**src/rtl/trap_event_ctrl_pkg.sv**
```systemverilog
// trap_event_ctrl_pkg
// Shared types and default timing constants for the trapezoidal-filter
// sequencing controller. The defaults are derived from the filter shape
// (rise time k_v_5, flat top l_v_5) and the filter pipeline depth.
package trap_event_ctrl_pkg;

    localparam int SIZE_FILTER_DATA = 16;

    localparam int K_V_5           = 12;
    localparam int L_V_5           = 4;
    localparam int FILT_PIPE_DEPTH = 16;

    // Filter output is meaningless until the k+l window and the pipeline have filled.
    localparam int DEF_SETTLE_CYC = K_V_5 + L_V_5 + FILT_PIPE_DEPTH;
    // The flat top starts roughly k-l samples after the leading edge crosses threshold.
    localparam int DEF_PEAK_DLY   = K_V_5 - L_V_5;
    // Anything wider than a few full trapezoids is treated as overlapping pulses.
    localparam int DEF_MAX_WIDTH  = 4 * (K_V_5 + L_V_5);

    typedef enum logic [2:0] {
        S_IDLE      = 3'd0,
        S_SETTLE    = 3'd1,
        S_WAIT_TRIG = 3'd2,
        S_FLAT      = 3'd3,
        S_WAIT_FALL = 3'd4
    } trap_ctrl_state_t;

    typedef struct packed {
        logic signed [SIZE_FILTER_DATA-1:0] amp;
        logic                               pileup;
    } trap_result_t;

endpackage

```
**src/rtl/trap_event_ctrl_if.sv**
```systemverilog
// trap_event_ctrl_if
// Result handshake between the controller and the readout/histogram logic.
//   res_data   : captured flat-top amplitude (signed)
//   res_pileup : pile-up flag belonging to res_data
//   res_valid  : result available
//   res_ready  : consumer accepts when res_valid and res_ready are both 1
// master = controller side, slave = consumer side.
interface trap_event_ctrl_if
    import trap_event_ctrl_pkg::*;
#(
    parameter int DATA_W = SIZE_FILTER_DATA
);

    logic signed [DATA_W-1:0] res_data;
    logic                     res_pileup;
    logic                     res_valid;
    logic                     res_ready;

    modport master (
        output res_data,
        output res_pileup,
        output res_valid,
        input  res_ready
    );

    modport slave (
        input  res_data,
        input  res_pileup,
        input  res_valid,
        output res_ready
    );

endinterface

```
**src/rtl/trap_event_ctrl_sat_counter.sv**
```systemverilog
// sat_counter
// Up-counter that sticks at all-ones.
//   clk   : clock, rising edge
//   reset : synchronous, active-low clear
//   clr   : synchronous clear
//   inc   : count one event
//   count : current value
module sat_counter #(
    parameter int WIDTH = 8
) (
    input  logic             clk,
    input  logic             reset,
    input  logic             clr,
    input  logic             inc,
    output logic [WIDTH-1:0] count
);

    always_ff @(posedge clk) begin
        if (!reset || clr) begin
            count <= '0;
        end else if (inc && (count != '1)) begin
            count <= count + WIDTH'(1);
        end
    end

endmodule

```
**src/rtl/trap_event_ctrl.sv**
```systemverilog
// trap_event_ctrl
// Sequencing controller for the trapezoidal shaping filter. Holds the filter
// cleared while idle, waits out the pipeline fill after start, triggers on the
// filtered stream, captures the flat-top amplitude PEAK_DLY samples after the
// trigger, flags pile-up on over-wide pulses and offers one result per pulse.
//   clk        : clock, rising edge
//   reset      : synchronous, active-low
//   enable     : 1 = acquire, 0 = stop and keep filter cleared
//   threshold  : signed trigger level, sampled only while idle
//   filt_data  : signed filter output, one sample per clock
//   filt_run   : filter run (1) / clear (0)
//   busy       : 1 in any state other than idle
//   evt_count  : results loaded into the slot, saturating
//   drop_count : results lost to a full slot, saturating
//   res        : result handshake (master side)
module trap_event_ctrl
    import trap_event_ctrl_pkg::*;
#(
    parameter int DATA_W     = SIZE_FILTER_DATA,
    parameter int SETTLE_CYC = DEF_SETTLE_CYC,
    parameter int PEAK_DLY   = DEF_PEAK_DLY,
    parameter int MAX_WIDTH  = DEF_MAX_WIDTH
) (
    input  logic                     clk,
    input  logic                     reset,
    input  logic                     enable,
    input  logic signed [DATA_W-1:0] threshold,
    input  logic signed [DATA_W-1:0] filt_data,
    output logic                     filt_run,
    output logic                     busy,
    output logic [15:0]              evt_count,
    output logic [7:0]               drop_count,
    trap_event_ctrl_if.master        res
);

    localparam logic [2:0] IDLE      = 3'(S_IDLE);
    localparam logic [2:0] SETTLE    = 3'(S_SETTLE);
    localparam logic [2:0] WAIT_TRIG = 3'(S_WAIT_TRIG);
    localparam logic [2:0] FLAT      = 3'(S_FLAT);
    localparam logic [2:0] WAIT_FALL = 3'(S_WAIT_FALL);

    localparam int SW = $clog2(SETTLE_CYC + 1);
    localparam int WW = $clog2(MAX_WIDTH + 2);

    logic [2:0]               state;
    logic [2:0]               state_nxt;
    logic [SW-1:0]            settle_cnt;
    logic [WW-1:0]            width_cnt;
    logic [7:0]               dly_cnt;
    logic signed [DATA_W-1:0] thr_q;
    logic signed [DATA_W-1:0] peak_q;

    logic above;
    logic capture;
    logic fall_issue;
    logic slot_free;
    logic evt_inc;
    logic drop_inc;

    always_comb begin
        above   = filt_data > thr_q;
        capture = (state == FLAT) && above && (dly_cnt == 8'(PEAK_DLY));
    end

    always_comb begin
        state_nxt = state;
        case (state)
            IDLE:      if (enable) state_nxt = SETTLE;
            SETTLE:    if (settle_cnt == SW'(1)) state_nxt = WAIT_TRIG;
            WAIT_TRIG: if (above) state_nxt = FLAT;
            FLAT: begin
                // A drop below threshold before the capture point is a runt.
                if (!above)       state_nxt = WAIT_TRIG;
                else if (capture) state_nxt = WAIT_FALL;
            end
            WAIT_FALL: if (!above) state_nxt = WAIT_TRIG;
            default:   state_nxt = IDLE;
        endcase
        // Disabling abandons whatever pulse is in flight.
        if (!enable) state_nxt = IDLE;
    end

    always_comb begin
        fall_issue = enable && (state == WAIT_FALL) && !above;
        // An accept in the issue cycle frees the slot for the new result.
        slot_free  = !res.res_valid || res.res_ready;
        evt_inc    = fall_issue && slot_free;
        drop_inc   = fall_issue && !slot_free;
    end

    always_ff @(posedge clk) begin
        if (!reset) begin
            state      <= IDLE;
            filt_run   <= 1'b0;
            busy       <= 1'b0;
            settle_cnt <= '0;
            width_cnt  <= '0;
            dly_cnt    <= '0;
            thr_q      <= '0;
            peak_q     <= '0;
        end else begin
            state    <= state_nxt;
            filt_run <= (state_nxt != IDLE);
            busy     <= (state_nxt != IDLE);
            case (state)
                IDLE: begin
                    thr_q      <= threshold;
                    settle_cnt <= SW'(SETTLE_CYC);
                end
                SETTLE: settle_cnt <= settle_cnt - SW'(1);
                WAIT_TRIG: begin
                    // Loaded every cycle; only meaningful once the trigger fires.
                    width_cnt <= WW'(1);
                    dly_cnt   <= 8'd1;
                end
                FLAT: begin
                    width_cnt <= width_cnt + WW'(1);
                    dly_cnt   <= dly_cnt + 8'd1;
                    if (capture) peak_q <= filt_data;
                end
                WAIT_FALL: begin
                    if (width_cnt <= WW'(MAX_WIDTH)) width_cnt <= width_cnt + WW'(1);
                end
                default: ;
            endcase
        end
    end

    // Result slot: width_cnt at the falling sample counts the trigger sample
    // through the last sample above threshold.
    always_ff @(posedge clk) begin
        if (!reset) begin
            res.res_data   <= '0;
            res.res_pileup <= 1'b0;
            res.res_valid  <= 1'b0;
        end else if (evt_inc) begin
            res.res_data   <= peak_q;
            res.res_pileup <= (width_cnt > WW'(MAX_WIDTH));
            res.res_valid  <= 1'b1;
        end else if (res.res_valid && res.res_ready) begin
            res.res_valid  <= 1'b0;
        end
    end

    sat_counter #(.WIDTH(16)) u_evt_cnt (
        .clk   (clk),
        .reset (reset),
        .clr   (1'b0),
        .inc   (evt_inc),
        .count (evt_count)
    );

    sat_counter #(.WIDTH(8)) u_drop_cnt (
        .clk   (clk),
        .reset (reset),
        .clr   (1'b0),
        .inc   (drop_inc),
        .count (drop_count)
    );

endmodule

```
**src/flat_wrapper.sv**
```systemverilog
// flat-port wrapper written by rule: the top's interface ports become plain ports
module trap_event_ctrl_flat import trap_event_ctrl_pkg::*;
#(
    parameter int DATA_W     = SIZE_FILTER_DATA,
    parameter int SETTLE_CYC = DEF_SETTLE_CYC,
    parameter int PEAK_DLY   = DEF_PEAK_DLY,
    parameter int MAX_WIDTH  = DEF_MAX_WIDTH
)
  (clk, reset, enable, threshold, filt_data, filt_run, busy, evt_count, drop_count, res_res_data, res_res_pileup, res_res_valid, res_res_ready);
  trap_event_ctrl_if #(.DATA_W(DATA_W)) res_i ();
  input  logic clk;
  input  logic reset;
  input  logic enable;
  input  logic signed [DATA_W-1:0] threshold;
  input  logic signed [DATA_W-1:0] filt_data;
  output logic filt_run;
  output logic busy;
  output logic [15:0] evt_count;
  output logic [7:0] drop_count;
  output wire logic [$bits(res_i.res_data)-1:0] res_res_data;
  output wire logic [$bits(res_i.res_pileup)-1:0] res_res_pileup;
  output wire logic [$bits(res_i.res_valid)-1:0] res_res_valid;
  input wire logic [$bits(res_i.res_ready)-1:0] res_res_ready;
  assign res_res_data = res_i.res_data;
  assign res_res_pileup = res_i.res_pileup;
  assign res_res_valid = res_i.res_valid;
  assign res_i.res_ready = res_res_ready;
  trap_event_ctrl #(.DATA_W(DATA_W), .SETTLE_CYC(SETTLE_CYC), .PEAK_DLY(PEAK_DLY), .MAX_WIDTH(MAX_WIDTH)) u_core (.clk(clk), .reset(reset), .enable(enable), .threshold(threshold), .filt_data(filt_data), .filt_run(filt_run), .busy(busy), .evt_count(evt_count), .drop_count(drop_count), .res(res_i));
endmodule
```
**config.mk**
```make
export PLATFORM = ihp-sg13g2
export DESIGN_NAME = trap_event_ctrl_flat
export DESIGN_NICKNAME = d
export VERILOG_FILES = /design/src/rtl/trap_event_ctrl_pkg.sv /design/src/rtl/trap_event_ctrl_if.sv /design/src/rtl/trap_event_ctrl_sat_counter.sv /design/src/rtl/trap_event_ctrl.sv /design/src/flat_wrapper.sv
export SDC_FILE = /design/constraint.sdc
export NUM_CORES = 1
export LEC_CHECK = 0
export BUFFER_PORTS_ARGS = -buffer_cell sg13g2_buf_2
export CAP_MARGIN = 20
export CORE_MARGIN = 22
export CORE_UTILIZATION = 60
export CTS_CLUSTER_SIZE = 8
export DETAILED_ROUTE_END_ITERATION = 12
export PLACE_DENSITY = 0.83
export RECOVER_POWER = 50
export SKIP_CTS_REPAIR_TIMING = 1
export SYNTH_ARGS = -nofsm -noshare
export SYNTH_HDL_FRONTEND = slang
export SYNTH_HIERARCHICAL = 1
export SYNTH_SLANG_ARGS = --single-unit
export TNS_END_PERCENT = 50
```
**constraint.sdc**
```tcl
create_clock -name clk -period 5.6 [get_ports clk]
set_input_delay 0.28 -clock clk [delete_from_list [all_inputs] [get_ports clk]]
set_output_delay 0.28 -clock clk [all_outputs]
set_load 0.05 [all_outputs]
```
### Yosys cells after proc, flatten, opt, wreduce, memory -nomap -nowiden

Index checks and enable logic that the tools add are counted.

* flip-flop bits (word level): 99
* bits of input ports: 36
* output and inout bits: 44
* logic and storage cells: 63

* add/sub/neg operators: 5
* order comparisons: 3
* equal/unequal tests: 9
* mux-type cells: 13
* reduce and logical (&&, ||, !) cells: 21

Operator list (number)
* 7-bit case mux with 3 select lines: 1
* 3-bit 2-to-1 mux: 6
* 16-bit by 1-bit adder with 16-bit output (second input constant): 1
* 8-bit by 1-bit adder with 8-bit output (second input constant): 2
* 16-bit > comparator: 1
* 16-bit inequality test (second input constant): 1
* 8-bit case mux with 2 select lines: 1
* 3-bit case mux with 5 select lines: 1
* 6-bit case mux with 2 select lines: 1
* 1-bit logical AND: 9
* 8-bit by 4-bit == test with 1-bit output (second input constant): 1
* 8-bit inequality test (second input constant): 1
* 7-bit by 1-bit adder with 7-bit output (second input constant): 1
* 7-bit > comparator (second input constant): 1
* 7-bit <= comparator (second input constant): 1
* 7-bit 2-to-1 mux: 1
* 3-bit by 2-bit == test with 1-bit output (second input constant): 2
* 6-bit by 1-bit == test with 1-bit output (second input constant): 1
* 2-bit nonzero test: 3
* 3-bit nonzero test: 2
* 6-bit by 1-bit subtractor with 6-bit output (second input constant): 1
* 2-bit AND reduction: 2
* 3-bit by 1-bit == test with 1-bit output (second input constant): 1
* 3-bit == test (second input constant): 1
* 5 further kinds: 8

### Logic depth before layout (Yosys ltp)

Gate-level depths: netlist (run 1).

* depth after elaboration: 8
* mapped depth: 14
* depth with buffers taken out: 11

### Cells and area by module

Netlist (run 1), hierarchy kept.

Modules (own cells, without submodules)
* trap_event_ctrl: times used 1, cells each 439, area an instance 7326.3 um2, sequential area each 3674.2 um2
* sat_counter (u_core.u_evt_cnt): times used 1, cells each 95, area an instance 1547.7 um2, sequential area each 783.8 um2
* sat_counter (u_core.u_drop_cnt): times used 1, cells each 46, area an instance 776.6 um2, sequential area each 391.9 um2

### Worst setup path before layout (run 1)

OpenSTA, ideal clock, no wires.

* path kind: input to register
* from: in filt_data[13]
* to: reg u_core.u_evt_cnt.count[12]
* setup time: 0.127 ns
* arrival: 2.012 ns
* required time: 5.473 ns
* setup slack: 3.461 ns
* stages on the path: 12
* path buffers: 2
* path through: xor2_1 -> nor4_2 -> nand4_1 -> nor4_2 -> o21ai_1 -> buf_4 -> buf_16 -> inv_1 -> nand3_1 -> nor4_1 -> nand3b_1 -> a21oi_1

* longest elaborated chain between the ends: 5

Ends and longest elaborated chain
* start, declared: RTL line flat_wrapper.sv:15 `input logic signed [DATA_W-1:0] filt_data;`
* 16-bit > comparator: RTL line trap_event_ctrl.sv:61 `above = filt_data > thr_q;`
* 1-bit logical NOT
* 1-bit logical AND: RTL line trap_event_ctrl.sv:84 `fall_issue = enable && (state == WAIT_FALL) && !above;`
* 1-bit logical AND: RTL line trap_event_ctrl.sv:87 `evt_inc = fall_issue && slot_free;`
* via u_core.evt_inc: RTL line trap_event_ctrl.sv:57 `logic evt_inc;`
* 1-bit logical AND: RTL line trap_event_ctrl_sat_counter.sv:21 `end else if (inc && (count != '1)) begin`
* end signal, assigned: RTL line trap_event_ctrl_sat_counter.sv:22 `count <= count + WIDTH'(1);`
* end, declared: RTL line trap_event_ctrl_sat_counter.sv:15 `output logic [WIDTH-1:0] count`

The timed path passes the listed nets, and every way through them passes these cells.
A chain may end at the register's enable or synchronous reset.

### Final worst setup path (run 1)

* from: reg u_core.thr_q[13]
* to: reg u_core.u_evt_cnt.count[8]

* longest elaborated chain between the ends: 5

Ends and longest elaborated chain
* start, declared: RTL line trap_event_ctrl.sv:50 `logic signed [DATA_W-1:0] thr_q;`
* start signal, assigned: RTL line trap_event_ctrl.sv:107 `thr_q <= threshold;`
* 16-bit > comparator: RTL line trap_event_ctrl.sv:61
* 1-bit logical NOT
* 1-bit logical AND: RTL line trap_event_ctrl.sv:84
* 1-bit logical AND: RTL line trap_event_ctrl.sv:87
* via u_core.evt_inc: RTL line trap_event_ctrl.sv:57
* 1-bit logical AND: RTL line trap_event_ctrl_sat_counter.sv:21

The timed path passes the listed nets, and every way through them passes these cells.

==> flow_metrics.env, run 1 <==
export IMPL_outcome="finished, violations left"
export IMPL_violations="fanout limit"
export IMPL_yosysSeqAreaShare_pct=50.3
export IMPL_relSlewSlack_pct=81.4
export IMPL_dp_hpwl_um=13800
export IMPL_drt_initial_drc_count=223
export IMPL_cts_sinks=99
export IMPL_syn_area_per_cell_um2=16.6
export IMPL_via_per_inst=5.62
export IMPL_setup_viol=0
export IMPL_drive_above_1_share_pct=7.39
export IMPL_grt_pass1_wl_um=27800
export IMPL_use_metal2_pct=22.5
export IMPL_drv_fanout=1
export IMPL_grt_overflow_total=0
export IMPL_grt_pass1_vias=4408
export IMPL_yosys_top_cells_area="dfrbpq_1 (50%), mux2_1 (6.6%), and2_1 (5.5%)"
export IMPL_nets=810
export IMPL_tap_cells=0
export IMPL_finalCritPeriodShare_pct=45.3
export IMPL_core_mm2=0.0158
export IMPL_rrSetupSlack_ps=3060
export IMPL_place_area_mm2=0.0110
export IMPL_tns_ps=0
export IMPL_power_leakage_nw=328
export IMPL_synth_cell_type_count=36
export IMPL_metal4_usage_pct=0.519
export IMPL_min_to="u_core/thr_q[1]"
export IMPL_critPathMaxFanout=7
export IMPL_drtAntennaViolNets=0
export IMPL_power_density_mw_per_mm2=127
export IMPL_initial_core_util_pct=61.1
export IMPL_clockRootBuffer="buf_4"
export IMPL_die_area_mm2=0.0292
export IMPL_num_rows=33
export IMPL_cts_clk_slew_worst_paths_ps=40
export IMPL_vdd_ir_drop_max_mv=1.98
export IMPL_cp_required_ps=5820
export IMPL_rsz0062_at_grt="no"
export IMPL_power_mw=1.44
export IMPL_wl_per_cell_um=21.9
export IMPL_ys_flop_type="dfrbpq_1"
export IMPL_min_delay_start="threshold[1]"
export IMPL_antenna_found_initial=0
export IMPL_place_ws_ps=3000
export IMPL_max_clock_path_buffers=2
export IMPL_tritoncts="built"
export IMPL_hold_class="in -> reg"
export IMPL_antenna_diode_count=0
export IMPL_cp_startpoint="u_core/thr_q[13]"
export IMPL_whs_path_depth=3
export IMPL_cp_data_arrival_time_ps=2750
export IMPL_htreeDepth=4
export IMPL_slew_viol_final=0
export IMPL_worstMarginPinSlew_ps=465
export IMPL_drc=0
export IMPL_fin_area_mm2=0.0114
export IMPL_synth_area_leader_cell="dfrbpq_1"
export IMPL_vias=4410
export IMPL_grt_use_total_pct=8.21
export IMPL_clock_latency_ps=330
export IMPL_finalHoldViolations=0
export IMPL_die_w_um=171
export IMPL_syn_inst=580
export IMPL_dr_pass1_iters=4
export IMPL_totalWireLength_um=17200
export IMPL_grt_busiest_layer="Metal2"
export IMPL_finalWorstSetupSlack_ps=3060
export IMPL_synth_top_area_share_pct=50.3
export IMPL_critPathCaptureType="register"
export IMPL_skew_ps=3.23
export IMPL_cts_buffers=17
export IMPL_syn_to_final_growth_pct=17.6
export IMPL_grt_max_degree=17
export IMPL_ys_warn_count=6
export IMPL_ys_top_cells_by_count="dfrbpq_1 (99), and2_1 (58), a21oi_1 (53)"
export IMPL_gp_congestion=0.497
export IMPL_min_period_ps=2540
export IMPL_hold_ws_ps=116
export IMPL_yosysMostFrequentCell="dfrbpq_1"
export IMPL_start_kind="register"
export IMPL_r2r_start="u_core/thr_q[13]"
export IMPL_r2r_end="u_core/u_evt_cnt/count[8]"
export IMPL_fill_cells=766
export IMPL_drv_cap=0
export IMPL_reg2reg_depth=10
export IMPL_crit_type="reg -> reg"
export IMPL_die_h_um=171
export IMPL_syn_cell_area_mm2=0.00965
export IMPL_io_pins=80
export IMPL_portBuffers=79
export IMPL_grtUsagemetal3_pct=11.3
export IMPL_ys_seq_elements=99
export IMPL_max_freq_mhz=394
==> critical path: stages (launching register included) <==
cell	delay (ps)
dfrbpq_1	220
xor2_1	120
nor4_2	210
nand4_1	260
nor4_2	350
o21ai_1	260
inv_1	180
nand3_1	240
nor3_1	290
nor2b_1	200
o21ai_1	80
==> layout make-up <==
class | count | area (um2) | area share, %
tie cells | 103 | 748 | 6.59
multi-input cells | 430 | 4370 | 38.5
flip-flops and latches | 99 | 4850 | 42.7
clock buffers | 17 | 392 | 3.45
repair buffers | 106 | 831 | 7.32
clock inverters | 13 | 70.8 | 0.623
inverters | 17 | 92.5 | 0.815
==> per-stage QoR <==
step,instances,utilization [%]
floorplan,679,-
global placement,755,69.4
detailed placement,755,69.4
CTS,785,72.3
global route,785,71.8
finish,785,71.8
==> sequential cells by signal (all words and copies together), names as in the netlist <==
register                 flops
u_core/width_cnt             7
u_core/settle_cnt            6
u_core/res.res_pileup        1
u_core/busy                  1
u_core/u_evt_cnt/count      16
u_core/thr_q                16
u_core/peak_q               16
u_core/res.res_data         16
u_core/state                 3
u_core/dly_cnt               8
u_core/u_drop_cnt/count      8
u_core/res.res_valid         1
==> logic make-up after synthesis <==
group,synth area share (%)
flip-flops,50.3
multiplexers,6.58
XOR/XNOR,1.80
buffers and inverters,4.19
AND/OR/NAND/NOR,25.5
other,0.301
AO/OA/AOI/OAI,11.4
==> report_power, final <==
part	switching (mW)	total [mW]	internal, mW
registers	0.00655	0.973	0.966
clock network	0.173	0.395	0.222
logic	0.0425	0.0678	0.0252
total	0.222	1.44	1.21
==> metal layers <==
metal	share of wire, %	up-vias	wire, um
Metal5	0	-	0
Metal4	3.7	0	636
Metal2	57	1921	9770
Metal1	-	2373	-
Metal3	39	116	6770
==> worst max-delay path by stage <==
stage                                 endpoint  slack, ps
finish               u_core/u_evt_cnt/count[8]       3060
floorplan           u_core/u_evt_cnt/count[12]       3460
detailed placement   u_core/u_evt_cnt/count[8]       3000
CTS                  u_core/u_evt_cnt/count[8]       3120
global placement     u_core/u_evt_cnt/count[8]       3150
global route         u_core/u_evt_cnt/count[9]       2840
==> cell usage in the layout (no fill, tap or decap) <==
| master | n |
|---|---|
| a21o_1 | 5 |
| a21oi_1 | 53 |
| a21oi_2 | 1 |
| a221oi_1 | 2 |
| a22oi_1 | 7 |
| and2_1 | 58 |
| and3_1 | 7 |
| and4_1 | 5 |
| buf_1 | 72 |
| buf_2 | 34 |
| buf_4 | 1 |
| buf_8 | 16 |
| dfrbpq_1 | 99 |
| inv_1 | 30 |
| mux2_1 | 35 |
| nand2_1 | 38 |
| nand2b_1 | 17 |
| nand3_1 | 14 |
| nand3b_1 | 3 |
| nand4_1 | 12 |
| nor2_1 | 43 |
| nor2b_1 | 29 |
| nor3_1 | 19 |
| nor3_2 | 1 |
| nor4_1 | 9 |
| nor4_2 | 4 |
| o21ai_1 | 48 |
| or2_1 | 3 |
| or3_1 | 2 |
| or3_2 | 1 |
| or4_1 | 2 |
| tiehi | 99 |
| tielo | 4 |
| xnor2_1 | 4 |
| xor2_1 | 8 |
(Power assumes the default switching activity.)
==> run 2: changes to the inputs <==
--- a/config.mk
+++ b/config.mk
@@ -8,10 +8,10 @@
 export BUFFER_PORTS_ARGS = -buffer_cell sg13g2_buf_2
 export CAP_MARGIN = 20
 export CORE_MARGIN = 22
-export CORE_UTILIZATION = 60
+export CORE_UTILIZATION = 58
 export CTS_CLUSTER_SIZE = 8
 export DETAILED_ROUTE_END_ITERATION = 12
-export PLACE_DENSITY = 0.83
+export PLACE_DENSITY = 0.8
 export RECOVER_POWER = 50
 export SKIP_CTS_REPAIR_TIMING = 1
 export SYNTH_ARGS = -nofsm -noshare
==> constraint.sdc (replaced) <==
create_clock -name clk -period 2.55 [get_ports clk]
set_input_delay 0.1275 -clock clk [delete_from_list [all_inputs] [get_ports clk]]
set_output_delay 0.1275 -clock clk [all_outputs]
set_load 0.05 [all_outputs]
==> flow_metrics.env, run 2 (synthesis results as in run 1) <==
export IMPL_io_pins=80
export IMPL_initial_core_util_pct=60.1
export IMPL_place_area_mm2=0.0110
export IMPL_outcome="finished, violations left"
export IMPL_combPwrFrac_pct=5.1
export IMPL_slew_viol_final=0
export IMPL_critPathCaptureType="register"
export IMPL_swShare_pct=15.5
export IMPL_antenna_found_initial=0
export IMPL_finalWorstSetupSlack_ps=234
export IMPL_totalWireLength_um=17500
export IMPL_critPathMaxFanout=7
export IMPL_tap_cells=0
export IMPL_layout_common_cells="dfrbpq_1 (99), tiehi (99), buf_1 (73)"
export IMPL_grt_use_total_pct=7.95
export IMPL_dp_hpwl_um=13700
export IMPL_die_area_mm2=0.0299
export IMPL_grt_pass1_wl_um=28000
export IMPL_syn_to_final_growth_pct=20.5
export IMPL_dr_pass1_iters=4
export IMPL_htreeDepth=4
export IMPL_drv_cap=0
export IMPL_tns_ps=0
export IMPL_antenna_diode_count=0
export IMPL_grt_pass1_vias=4467
export IMPL_drt_initial_drc_count=196
export IMPL_max_freq_mhz=432
export IMPL_nets=828
export IMPL_relSlewSlack_pct=82.0
export IMPL_core_mm2=0.0160
export IMPL_drtAntennaViolNets=0
export IMPL_wl_per_cell_um=21.8
export IMPL_crit_path_top_delay_cell="nor4_2"
export IMPL_drive_above_1_share_pct=7.35
export IMPL_worstPathCellList="xor2_1, nor4_2, nand4_1, nor4_2, o21ai_1, inv_1, nand3_1, nor4_1, nand3b_1, a21oi_1"
export IMPL_vdd_ir_drop_max_mv=5.14
export IMPL_crit_buf_inv=1
export IMPL_start_kind="register"
export IMPL_cts_sinks=99
export IMPL_pwr_share_clk_pct=27.5
export IMPL_worstMarginPinSlew_ps=451
export IMPL_grt_overflow_total=0
export IMPL_finalCritPeriodShare_pct=90.8
export IMPL_cp_required_ps=2760
export IMPL_num_rows=33
export IMPL_clockRootBuffer="buf_4"
export IMPL_cts_buffers=17
export IMPL_tritoncts="built"
export IMPL_grt_max_degree=17
export IMPL_portBuffers=79
export IMPL_cts_clk_slew_worst_paths_ps=40
export IMPL_setup_viol=0
export IMPL_path_delay_family="simple AND/OR/NAND/NOR gates"
export IMPL_fin_area_mm2=0.0116
export IMPL_via_per_inst=5.64
export IMPL_cpPeakStageDelay_ps=350
export IMPL_gp_congestion=0.525
export IMPL_place_ws_ps=319
export IMPL_crit_type="reg -> reg"
export IMPL_skew_ps=2.97
export IMPL_p_int_mw=2.68
export IMPL_cpMostUsedCell="nor4_2"
export IMPL_hold_class="in -> reg"
export IMPL_die_h_um=173
export IMPL_finalHoldViolations=0
export IMPL_vias=4529
export IMPL_drv_fanout=1
export IMPL_clock_latency_ps=330
export IMPL_drc=0
export IMPL_cp_data_arrival_time_ps=2530
export IMPL_power_leakage_nw=338
export IMPL_power_density_mw_per_mm2=273
export IMPL_seqPwrFrac_pct=67.3
export IMPL_min_period_ps=2320
export IMPL_max_clock_path_buffers=2
export IMPL_die_w_um=173
export IMPL_rsz0062_at_grt="no"
export IMPL_netSwitchingPower_uw=493
export IMPL_violations="fanout limit"
-- run 2: cell count changes in the layout (fill, tap and decap cells not counted) --
cell	before	now
dlygate4sd3_1	0	16
buf_2	34	35
buf_1	72	73
-- run 2: per-layer routing --
layer   share of wire [%]  vias to the layer above  wire, um  track usage (%)
Metal5                  0                        -         0                0
Metal4                3.2                        0       559            0.209
Metal3                 40                      124      6990             11.3
Metal1                  -                     2409         -                -
Metal2                 57                     1996      9980             21.5
-- run 2: worst reg2reg max path, stage by stage, from the launching register on --
cell      delay, ps
dfrbpq_1        210
xor2_1          120
nor4_2          180
nand4_1         220
nor4_2          350
o21ai_1         160
inv_1           140
nand3_1         240
nor4_1          330
nand3b_1        150
a21oi_1          90
-- run 2: metrics by stage --
| step | hold WS [ps] | util (%) | cells | power (mW) |
|---|---|---|---|---|
| after floorplan | 233 | - | 679 | 2.25 |
| after global placement | 277 | 68.5 | 757 | 2.30 |
| after detailed placement | 283 | 68.5 | 757 | 2.30 |
| after CTS | -50.9 | 71.3 | 787 | 3.18 |
| after global routing | 13.6 | 72.5 | 803 | 3.27 |
| final | 32.0 | 72.5 | 803 | 3.17 |
-- run 2: cell type report --
cell class | count | area [um2]
inverters | 17 | 92.5
clock inverters | 13 | 70.8
multi-input cells | 430 | 4370
repair buffers | 124 | 1110
fillers | 734 | 4420
clock buffers | 17 | 392
flip-flops and latches | 99 | 4850
tie cells | 103 | 748
-- run 2: power by group through the flow --
| stage | Sequential [mW] | Combinational (mW) | Clock (mW) |
|---|---|---|---|
| 3_3_place_gp | 2.16 | 0.139 | 0 |
| 5_1_grt | 2.14 | 0.182 | 0.958 |
| 3_5_place_dp | 2.16 | 0.143 | 0 |
| 6_report | 2.14 | 0.163 | 0.874 |
| 2_1_floorplan | 2.15 | 0.0970 | 0 |
| 4_1_cts | 2.13 | 0.144 | 0.898 |
-- run 2: final timing paths --
kind	endpoint	slack (ps)	startpoint	cells after the start
worst min register to register	u_core/width_cnt[6]	300	u_core/width_cnt[6]	2
worst min-delay path	u_core/state[1]	30	enable	3
worst max register to register	u_core/u_evt_cnt/count[12]	230	u_core/thr_q[15]	10
worst max-delay path	u_core/u_evt_cnt/count[12]	230	u_core/thr_q[15]	10
